<file path="config.mk">
export PLATFORM = ihp-sg13g2
export DESIGN_NAME = seq_detect_prog
export DESIGN_NICKNAME = d
export VERILOG_FILES = /design/src/rtl/seq_detect_pkg.sv /design/src/rtl/sat_counter.sv /design/src/rtl/seq_detect_prog.sv
export SDC_FILE = /design/constraint.sdc
export NUM_CORES = 1
export LEC_CHECK = 0
export BUFFER_PORTS_ARGS = -buffer_cell sg13g2_buf_4
export CAP_MARGIN = 10
export CORE_MARGIN = 20
export CORE_UTILIZATION = 61
export CTS_CLUSTER_DIAMETER = 200
export CTS_CLUSTER_SIZE = 7
export DETAILED_ROUTE_END_ITERATION = 10
export HOLD_SLACK_MARGIN = 0.03
export MAX_ROUTING_LAYER = Metal4
export PLACE_DENSITY = 0.86
export SYNTH_ARGS = -nofsm -noshare
export SYNTH_HDL_FRONTEND = slang
export SYNTH_HIERARCHICAL = 1
export SYNTH_SLANG_ARGS = --single-unit
</file>
<file path="constraint.sdc">
create_clock -name clk -period 2.5 [get_ports clk]
set_input_delay 0.125 -clock clk [delete_from_list [all_inputs] [get_ports clk]]
set_output_delay 0.125 -clock clk [all_outputs]
set_load 0.01 [all_outputs]
</file>
<file path="src/rtl/seq_detect_pkg.sv">
// Shared types and default sizes for the programmable serial pattern detector.
package seq_detect_pkg;

    localparam int PAT_W_DEF = 8;
    localparam int CNT_W_DEF = 8;

    typedef enum logic [1:0] {
        ST_IDLE  = 2'd0,
        ST_FILL  = 2'd1,
        ST_ARMED = 2'd2
    } state_e;

endpackage

</file>
<file path="src/rtl/sat_counter.sv">
// Saturating up-counter with synchronous clear; clear wins over increment.
module sat_counter #(
    parameter int CNT_W = 8
) (
    input  logic             clk_i,
    input  logic             rst_ni,
    input  logic             clr_i,
    input  logic             inc_i,
    output logic [CNT_W-1:0] count_o
);

    logic [CNT_W-1:0] count_q;

    always_ff @(posedge clk_i) begin
        if (!rst_ni) begin
            count_q <= '0;
        end else if (clr_i) begin
            count_q <= '0;
        end else if (inc_i && (count_q != {CNT_W{1'b1}})) begin
            count_q <= count_q + CNT_W'(1);
        end
    end

    assign count_o = count_q;

endmodule

</file>
<file path="src/rtl/seq_detect_prog.sv">
// Programmable serial pattern detector with overlap / non-overlap modes.
//   state    | meaning
//   ST_IDLE  | unconfigured, input bits ignored
//   ST_FILL  | fewer than len bits accepted since the last clear
//   ST_ARMED | history holds at least len valid bits
module seq_detect_prog
    import seq_detect_pkg::*;
#(
    parameter int PAT_W = PAT_W_DEF,
    parameter int CNT_W = CNT_W_DEF
) (
    input  logic                       clk,
    input  logic                       reset,
    input  logic                       in_valid,
    input  logic                       inbits,
    input  logic                       cfg_load,
    input  logic [PAT_W-1:0]           cfg_pattern,
    input  logic [$clog2(PAT_W+1)-1:0] cfg_len,
    input  logic                       cfg_overlap,
    input  logic                       cnt_clr,
    output logic                       detect,
    output logic [CNT_W-1:0]           match_count,
    output logic                       cfg_err,
    output logic                       armed
);

    localparam int LEN_W = $clog2(PAT_W + 1);

    state_e             state_q, state_d;
    logic [PAT_W-1:0]   hist_q, hist_d;
    logic [LEN_W-1:0]   fill_q, fill_d;
    logic [PAT_W-1:0]   pat_q, pat_d;
    logic [LEN_W-1:0]   len_q, len_d;
    logic               ovl_q, ovl_d;
    logic               detect_q, detect_d;
    logic               cfg_err_q, cfg_err_d;
    logic               armed_q, armed_d;

    logic               accept;
    logic               len_ok;
    logic               load_ok;
    logic               match;
    logic [PAT_W-1:0]   hist_shift;
    logic [PAT_W-1:0]   len_mask;
    logic [LEN_W-1:0]   fill_inc;

    assign accept     = in_valid && (state_q != ST_IDLE);
    assign len_ok     = (cfg_len != '0) && (int'(cfg_len) <= PAT_W);
    assign load_ok    = cfg_load && len_ok;
    assign hist_shift = {hist_q[PAT_W-2:0], inbits};
    assign fill_inc   = fill_q + LEN_W'(1);

    always_comb begin
        len_mask = '0;
        for (int i = 0; i < PAT_W; i++) begin
            len_mask[i] = (i < int'(len_q));
        end
    end

    // Match always uses the configuration in force before any same-cycle load.
    assign match = accept
                && ((state_q == ST_ARMED) || (fill_inc == len_q))
                && ((hist_shift & len_mask) == (pat_q & len_mask));

    always_ff @(posedge clk) begin
        if (!reset) begin
            state_q   <= ST_IDLE;
            hist_q    <= '0;
            fill_q    <= '0;
            pat_q     <= '0;
            len_q     <= LEN_W'(1);
            ovl_q     <= 1'b0;
            detect_q  <= 1'b0;
            cfg_err_q <= 1'b0;
            armed_q   <= 1'b0;
        end else begin
            state_q   <= state_d;
            hist_q    <= hist_d;
            fill_q    <= fill_d;
            pat_q     <= pat_d;
            len_q     <= len_d;
            ovl_q     <= ovl_d;
            detect_q  <= detect_d;
            cfg_err_q <= cfg_err_d;
            armed_q   <= armed_d;
        end
    end

    always_comb begin
        state_d = state_q;
        hist_d  = hist_q;
        fill_d  = fill_q;
        pat_d   = pat_q;
        len_d   = len_q;
        ovl_d   = ovl_q;
        if (accept) begin
            hist_d = hist_shift;
            if (state_q == ST_FILL) begin
                fill_d = fill_inc;
                if (fill_inc == len_q) begin
                    state_d = ST_ARMED;
                end
            end
            // Non-overlap: the next match must be built from len fresh bits.
            if (match && !ovl_q) begin
                state_d = ST_FILL;
                fill_d  = '0;
            end
        end
        if (load_ok) begin
            pat_d   = cfg_pattern;
            len_d   = cfg_len;
            ovl_d   = cfg_overlap;
            hist_d  = '0;
            fill_d  = '0;
            state_d = ST_FILL;
        end
    end

    always_comb begin
        detect_d  = match;
        cfg_err_d = cfg_load && !len_ok;
        armed_d   = (state_d == ST_ARMED);
    end

    sat_counter #(
        .CNT_W (CNT_W)
    ) u_cnt (
        .clk_i   (clk),
        .rst_ni  (reset),
        .clr_i   (cnt_clr),
        .inc_i   (match),
        .count_o (match_count)
    );

    assign detect  = detect_q;
    assign cfg_err = cfg_err_q;
    assign armed   = armed_q;

endmodule

</file>
==> flow_summary.toml, run 1 <==
[status]
outcome = "complete, no violations"

[routing]
metal4_length_um = 157
wl_per_cell_um = 20.4
vias_per_cell = 5.59
wl_metal3_mm = 2.59
drt-total-wl_mm = 5.85
drtIter0Drc = 60
wl_metal2_mm = 3.11
drc = 0
drt_first_pass_iters = 4
via_count = 1603
antenna_left = 0

[setup_path]
slowest_delay_ns = 0.32
cp_slowest_cell = "and4_1"
cp-end-kind = "register"
critical_path.top_delay_family = "simple AND/OR/NAND/NOR gates"
cp_data_required_time_ns = 2.60
path_buf_inv = 0
crit_arrival_ns = 1.97
worst_path_most_repeated_cell = "mux2_1"
path_class = "register to register"
crit_fanout = 7
crit_chain = "xnor2_1, mux2_1, o21ai_1, a21oi_2, nor3_1, and4_1, nand3_1, mux2_1"
critPathLaunchType = "register"

[grt]
grt_max_degree = 9
grt_pass1_vias = 1639
grt_use_total = 0.0900
grt_overflow = 0
antenna_found_initial = 0
grt_pass1_wl_mm = 9.76

[logic_synthesis]
synth-main-ff-cell = "dfrbpq_1"
post-synth-top-area-cell = "dfrbpq_1"
seq_area_frac_synth = 0.514
syn_area_um2 = 3520
synth_cell_types = 31
yosysWarnings = 4
synthTopCellsByArea = "dfrbpq_1 (51%), a21oi_1 (8.8%), nand2_1 (8.0%)"
synth_seq_cells = 37
post-synth-top-count-cell = "nand2_1"
synth_cells = 215
synth_top_area_share = 0.514
synth_commonest_cells = "nand2_1 (39), dfrbpq_1 (37), a21oi_1 (34)"
avgSynthCellArea_um2 = 16.4

[timing]
maxSlewViolCount = 0
setup_viol = 0
fin_crit_ns = 1.87
rsz0062_at_grt = "no"
fin_crit_sh = 0.748
drv_fanout = 0
setup-tns-final_ns = 0
worstMarginPinSlew_ns = 0.386
fmax_ghz = 0.535
finalHoldViolations = 0
clock-skew-final_ns = 0.00636
fin_hold_ws_ns = 0.0715
max-slew-margin-rel = 0.846

[power]
switching_share = 0.161
p_leak_nw = 95.3
p_int_uw = 995
powerDensity_nw_per_um2 = 277
p_comb_frac = 0.077
p_total_mw = 1.19
power.switching_uw = 191
p_seq_frac = 0.699
clkPwrFrac = 0.225
vdd_ir_drop_max_mv = 2.24

[final_layout]
regArea_um2 = 1810
multiInputGateArea_um2 = 1580
drive_above_1_share = 0.153
final_util = 0.787
finalNetCount = 305
diodes = 0
final_cell_area_um2 = 4290
n_fill_cell = 240
area_growth_syn_to_layout_pct = 21.7

[floorplanning]
die_area_um2 = 13500
die_w_um = 116
rows = 19
core_area_um2 = 5450
num_io_pins = 30
die_y_um = 116
tap_cells = 0
initial_core_util = 0.647

[place]
place_area_um2 = 4140
hpwl_mm = 4.71
place_congestion = 0.628
port_buffers = 29

[clock_tree]
clock_latency_ns = 0.22
cts_max_level = 3
post_cts_resized = 0
cts-root-buf = "buf_4"
cts_buffer_depth = 2
cts_made_buffers = 9
cts.sinks = 37
cts_tree = "done"
path_clk_slew_ns = 0.04
cts_hold_buf = 0
post-cts-setup-buffers = 0

[min_path]
hp-class = "input port to register"

[job]
drv_cap = 0
[worst paths after layout]
| path | cells after the start | startpoint | to | slack, ns |
|---|---|---|---|---|
| min reg2reg | 2 | pat_q[6] | pat_q[6] | 0.31 |
| min | 3 | cfg_pattern[6] | pat_q[6] | 0.07 |
| max | 8 | len_q[2] | u_cnt/count_o[6] | 0.63 |
| max reg2reg | 8 | len_q[2] | u_cnt/count_o[6] | 0.63 |
[power groups by stage]
| stage | Clock (mW) | Combinational (mW) | Sequential [mW] |
|---|---|---|---|
| 5_1_grt | 0.296 | 0.101 | 0.830 |
| 3_3_place_gp | 0 | 0.0874 | 0.838 |
| 3_5_place_dp | 0 | 0.0894 | 0.838 |
| 6_report | 0.267 | 0.0910 | 0.829 |
| 2_1_floorplan | 0 | 0.0566 | 0.835 |
| 4_1_cts | 0.276 | 0.0899 | 0.829 |
[worst register-to-register path, stage by stage (launching register included)]
cell	delay (ns)
dfrbpq_1	0.25
xnor2_1	0.14
mux2_1	0.19
o21ai_1	0.17
a21oi_2	0.12
nor3_1	0.30
and4_1	0.32
nand3_1	0.12
mux2_1	0.14
[cell families after synthesis]
| family | share of synthesized area |
|---|---|
| AND/OR/NAND/NOR | 0.243 |
| AO/OA/AOI/OAI | 0.118 |
| flip-flops | 0.514 |
| XOR/XNOR | 0.0659 |
| buffers and inverters | 0.0335 |
| multiplexers | 0.0211 |
| other | 0.00412 |
[cell usage in the layout, fill, tap and decap left out, types with 8 or more instances in the layout]
cell and count:
tiehi 37, nor3_1 12, a21oi_1 34, o21ai_1 9, xnor2_1 10, nand2_1 39, and2_1 8, nor2_1 8
buf_4 38, inv_1 9, dfrbpq_1 37
[metrics by stage]
stage	setup slack (ns)	std cells
5_1_grt	0.480	287
3_5_place_dp	0.659	275
4_1_cts	0.642	287
2_1_floorplan	0.874	250
6_report	0.631	287
3_3_place_gp	0.765	275
[per-layer routing]
metal / vias up / share of wire / global-route usage
Metal1: 869 / - / -
Metal2: 699 / 0.53 / 0.165
Metal3: 35 / 0.44 / 0.101
Metal4: 0 / 0.027 / 0
Metal5: - / 0 / -
[registers in the layout, indices dropped and copies added, names as in the netlist, 2 cells and up]
register,cells
pat_q,8
u_cnt/count_o,8
hist_q,7
fill_q,4
len_q,4
state_q,2
[final cells by class]
cell class / count / share of cell area
clock buffer: 9 / 0.0305
clock inverter: 3 / 0.00381
inverter: 6 / 0.00761
multi-input combinational: 162 / 0.368
sequential: 37 / 0.423
tie: 37 / 0.0626
timing repair buffer: 33 / 0.105
Note: power is estimated with default switching activity, not from simulation.
==> inputs of run 2 (changes only) <==
CORE_UTILIZATION = 57   (was 61)
PLACE_DENSITY = 0.81   (was 0.86)
clock period = 1.8 ns   (was 2.5 ns; I/O delays follow)
==> flow_summary.toml, run 2 (synthesis results as in run 1) <==
[min_path]
hp-class = "input port to register"

[clock_tree]
cts_made_buffers = 9
cts_tree = "done"
path_clk_slew_ns = 0.04
cts_buffer_depth = 2
cts_max_level = 3
post-cts-setup-buffers = 0
cts-root-buf = "buf_4"
cts.sinks = 37
clock_latency_ns = 0.23

[timing]
clock-skew-final_ns = 0.00626
drv_fanout = 0
setup-tns-final_ns = 0
fmax_ghz = 0.583
finalHoldViolations = 0
fin_crit_sh = 0.953
max-slew-margin-rel = 0.872
rsz0062_at_grt = "no"
worstMarginPinSlew_ns = 0.321
setup_viol = 0
fin_crit_ns = 1.71
fin_hold_ws_ns = 0.0479
maxSlewViolCount = 0

[setup_path]
critical_path.top_delay_family = "simple AND/OR/NAND/NOR gates"
slowest_delay_ns = 0.27
worst_path_most_repeated_cell = "mux2_1"
cp_data_required_time_ns = 1.91
crit_chain = "xnor2_1, mux2_1, o21ai_1, a21oi_2, nor3_1, and4_2, nand3_1, mux2_1"
path_class = "register to register"
crit_arrival_ns = 1.82
path_buf_inv = 0
cp-end-kind = "register"
cp_slowest_cell = "and4_2"
crit_fanout = 7
critPathLaunchType = "register"

[floorplanning]
tap_cells = 0
num_io_pins = 30
die_w_um = 119
core_area_um2 = 5910
die_y_um = 119
initial_core_util = 0.596
rows = 20
die_area_um2 = 14100

[grt]
grt_overflow = 0
grt_use_total = 0.0886
grt_max_degree = 9
grt_pass1_vias = 1642
grt_pass1_wl_mm = 9.76
antenna_found_initial = 0

[power]
powerDensity_nw_per_um2 = 374
switching_share = 0.163
p_int_mw = 1.39
power.switching_uw = 271
p_seq_frac = 0.691
p_leak_nw = 115
vdd_ir_drop_max_mv = 3.10
p_comb_frac = 0.084
clkPwrFrac = 0.224

[routing]
drc = 0
vias_per_cell = 5.53
drtIter0Drc = 41
antenna_left = 0
drt-total-wl_mm = 6.04
drt_first_pass_iters = 4
wl_per_cell_um = 20.3
via_count = 1649

[final_layout]
final_cell_mix = "nand2_1 (39), buf_4 (38), dfrbpq_1 (37), tiehi (37), a21oi_1 (34)"
layout_commonest_cell = "nand2_1"
finalNetCount = 316
area_growth_syn_to_layout_pct = 26.4
diodes = 0
drive_above_1_share = 0.151
n_fill_cell = 271
multiInputGateArea_um2 = 1580
final_cell_area_um2 = 4450
regArea_um2 = 1810

[place]
port_buffers = 29
place_congestion = 0.609
place_area_um2 = 4160
hpwl_mm = 4.71

[job]
drv_cap = 0

[status]
outcome = "complete, no violations"
-- run 2: what timing repair did --
action | CTS | global route
hold buffers | 8 | 1
hold endpoints to repair | 8 | 1
endpoints found under the setup margin | 0 | 4
gates resized for setup | 0 | 1
-- run 2: cell type report --
class,count,share of cell area
multi-input cells,162,0.355
tie cells,37,0.0603
clock buffers,9,0.0293
inverters,6,0.00733
clock inverters,3,0.00367
flip-flops and latches,37,0.407
repair buffers,44,0.137
-- run 2: layer usage --
metal	GRT usage	wire length, um
Metal2	0.171	3280
Metal3	0.0931	2530
Metal4	0	230
Metal5	-	0
-- run 2: power groups by stage --
stage,sequential (mW),combinational [mW],clock [mW]
after floorplan,1.16,0.0786,0
after global placement,1.16,0.123,0
after detailed placement,1.16,0.125,0
after CTS,1.15,0.136,0.382
after global routing,1.15,0.155,0.410
final,1.15,0.140,0.373
-- run 2: final timing paths --
kind | from | endpoint | slack (ns) | cells after the start
min | cfg_pattern[7] | pat_q[7] | 0.05 | 3
max | len_q[2] | u_cnt/count_o[6] | 0.09 | 8
max reg2reg | len_q[2] | u_cnt/count_o[6] | 0.09 | 8
min reg2reg | pat_q[0] | pat_q[0] | 0.31 | 2
-- run 2: worst reg2reg max path, delay by kind of cell (launching register included) --
family / cells / stage delay [ns]
simple gates: 3 / 0.55
mux: 2 / 0.34
compound gates: 2 / 0.32
xor+xnor: 1 / 0.14
flops: 1 / 0.25
-- run 2: through the flow --
stage,util,setup slack (ns),cells,total power [mW]
after global placement,0.703,0.176,277,1.29
after global routing,0.753,0.00917,298,1.72
final,0.753,0.0850,298,1.66
after floorplan,-,0.174,250,1.24
after detailed placement,0.703,0.106,277,1.29
after CTS,0.750,0.0814,297,1.67
==> inputs of run 3 (changes only) <==
BUFFER_PORTS_ARGS = -buffer_cell sg13g2_buf_2   (was -buffer_cell sg13g2_buf_4)
==> flow_summary.toml, run 3 (synthesis results as in run 1) <==
[status]
outcome = "complete, no violations"

[clock_tree]
cts_max_level = 3
cts_buffer_depth = 2
path_clk_slew_ns = 0.04
clock_latency_ns = 0.23
cts_made_buffers = 9
cts-root-buf = "buf_4"
cts_tree = "done"
cts.sinks = 37
post_cts_resized = 0

[min_path]
hp-start = "cfg_pattern[6]"
holdPathEnd = "pat_q[6]"
hp-class = "input port to register"
holdPathStages = 3

[setup_path]
cp-end-kind = "register"
crit_arrival_ns = 1.83
r2r.worst_path.cells = 8
critPathLaunchType = "register"
crit_chain = "xnor2_1, mux2_1, o21ai_1, a21oi_2, nor3_1, and4_1, nand3_1, mux2_1"
worst_path_most_repeated_cell = "mux2_1"
rr_endpoint = "u_cnt/count_o[6]"
critical_path.top_delay_family = "simple AND/OR/NAND/NOR gates"
crit_fanout = 7
cp_data_required_time_ns = 1.91
path_class = "register to register"
path_buf_inv = 0
cp_slowest_cell = "and4_1"
r2r_slack_ns = 0.08
slowest_delay_ns = 0.28
timing.rr.start = "len_q[2]"

[grt]
grt_pass1_wl_mm = 9.68
grt_overflow = 0
grt_use_total = 0.0873
grt_max_degree = 9
antenna_found_initial = 0
grt_pass1_vias = 1639

[floorplanning]
die_y_um = 119
tap_cells = 0
core_area_um2 = 5910
rows = 20
die_area_um2 = 14100
initial_core_util = 0.596
die_w_um = 119
num_io_pins = 30

[routing]
wl_metal2_mm = 3.37
wl_per_cell_um = 20.6
drt_first_pass_iters = 4
via_count = 1615
antenna_left = 0
drc = 0
drt-total-wl_mm = 6.04
vias_per_cell = 5.51
wl_metal3_mm = 2.60
drtIter0Drc = 76
metal4_length_um = 72

[final_layout]
final_cell_mix = "nand2_1 (39), dfrbpq_1 (37), tiehi (37), a21oi_1 (34), buf_2 (30)"
finalNetCount = 311
layout_commonest_cell = "nand2_1"
multiInputGateArea_um2 = 1580
n_fill_cell = 279
drive_above_1_share = 0.154
area_growth_syn_to_layout_pct = 19.3
diodes = 0
regArea_um2 = 1810

[timing]
finalHoldViolations = 0
fmax_ghz = 0.583
setup_viol = 0
fin_crit_sh = 0.953
max-slew-margin-rel = 0.879
maxSlewViolCount = 0
drv_fanout = 0
fin_crit_ns = 1.72
worstMarginPinSlew_ns = 0.304
clock-skew-final_ns = 0.00489
rsz0062_at_grt = "no"
setup-tns-final_ns = 0

[place]
hpwl_mm = 4.72
place_congestion = 0.617
port_buffers = 29

[power]
p_leak_nw = 128
p_total_mw = 1.65
vdd_ir_drop_max_mv = 2.54
powerDensity_nw_per_um2 = 393

[job]
drv_cap = 0
==> run 3: changes by cell type in the layout (fill, tap and decap cells not counted) <==
cell / change
and4_2: -1
and4_1: +1
buf_2: +30
dlygate4sd3_1: -6
buf_4: -29
==> run 3: metrics by stage <==
stage	util	instance area (um2)	hold slack, ns	setup slack (ns)	cells
final	0.711	4200	0.0341	0.0845	293
after global routing	0.711	4200	0.0274	0.0130	293
after CTS	0.704	4160	0.0302	0.124	290
after detailed placement	0.676	4000	0.265	0.145	277
after global placement	0.676	4000	0.259	0.186	277
after floorplan	-	3780	0.155	0.174	250
==> run 3: layer usage <==
metal,global-route usage,part of all wire,vias up
Metal5,-,0,-
Metal4,0,0.012,0
Metal2,0.165,0.56,715
Metal1,-,-,879
Metal3,0.0946,0.43,21
==> run 3: final cells by class <==
type | instances | share of cell area
tie cells | 37 | 0.0639
multi-input cells | 162 | 0.375
inverters | 6 | 0.00777
clock buffers | 9 | 0.0311
clock inverters | 3 | 0.00388
flip-flops and latches | 37 | 0.431
repair buffers | 39 | 0.0868
==> run 3: repair_timing <==
action | in CTS | in global routing
endpoints found under the hold margin | 1 | 2
setup buffers | 0 | 1
hold buffers | 1 | 2
endpoints found under the setup margin | 0 | 2
==> run 3: how the worst max path moves through the flow <==
stage,cells after the start,start,endpoint,slack (ns)
6_report,8,len_q[2],u_cnt/count_o[6],0.08
2_1_floorplan,9,len_q[2],u_cnt/count_o[6],0.17
3_5_place_dp,8,len_q[2],u_cnt/count_o[6],0.14
4_1_cts,8,len_q[2],u_cnt/count_o[6],0.12
5_1_grt,8,len_q[2],u_cnt/count_o[6],0.01
3_3_place_gp,8,len_q[2],u_cnt/count_o[6],0.19
==> run 3: report_power, final <==
part           switching [mW]  total, mW  internal, mW
logic                  0.0702      0.122        0.0513
registers              0.0135       1.15          1.14
clock network           0.190      0.378         0.188
total                   0.274       1.65          1.38
==> run 3: worst min-delay path: stages <==
cell and delay [ns]:
buf_2 0.06, nand2_1 0.03, a21oi_1 0.05
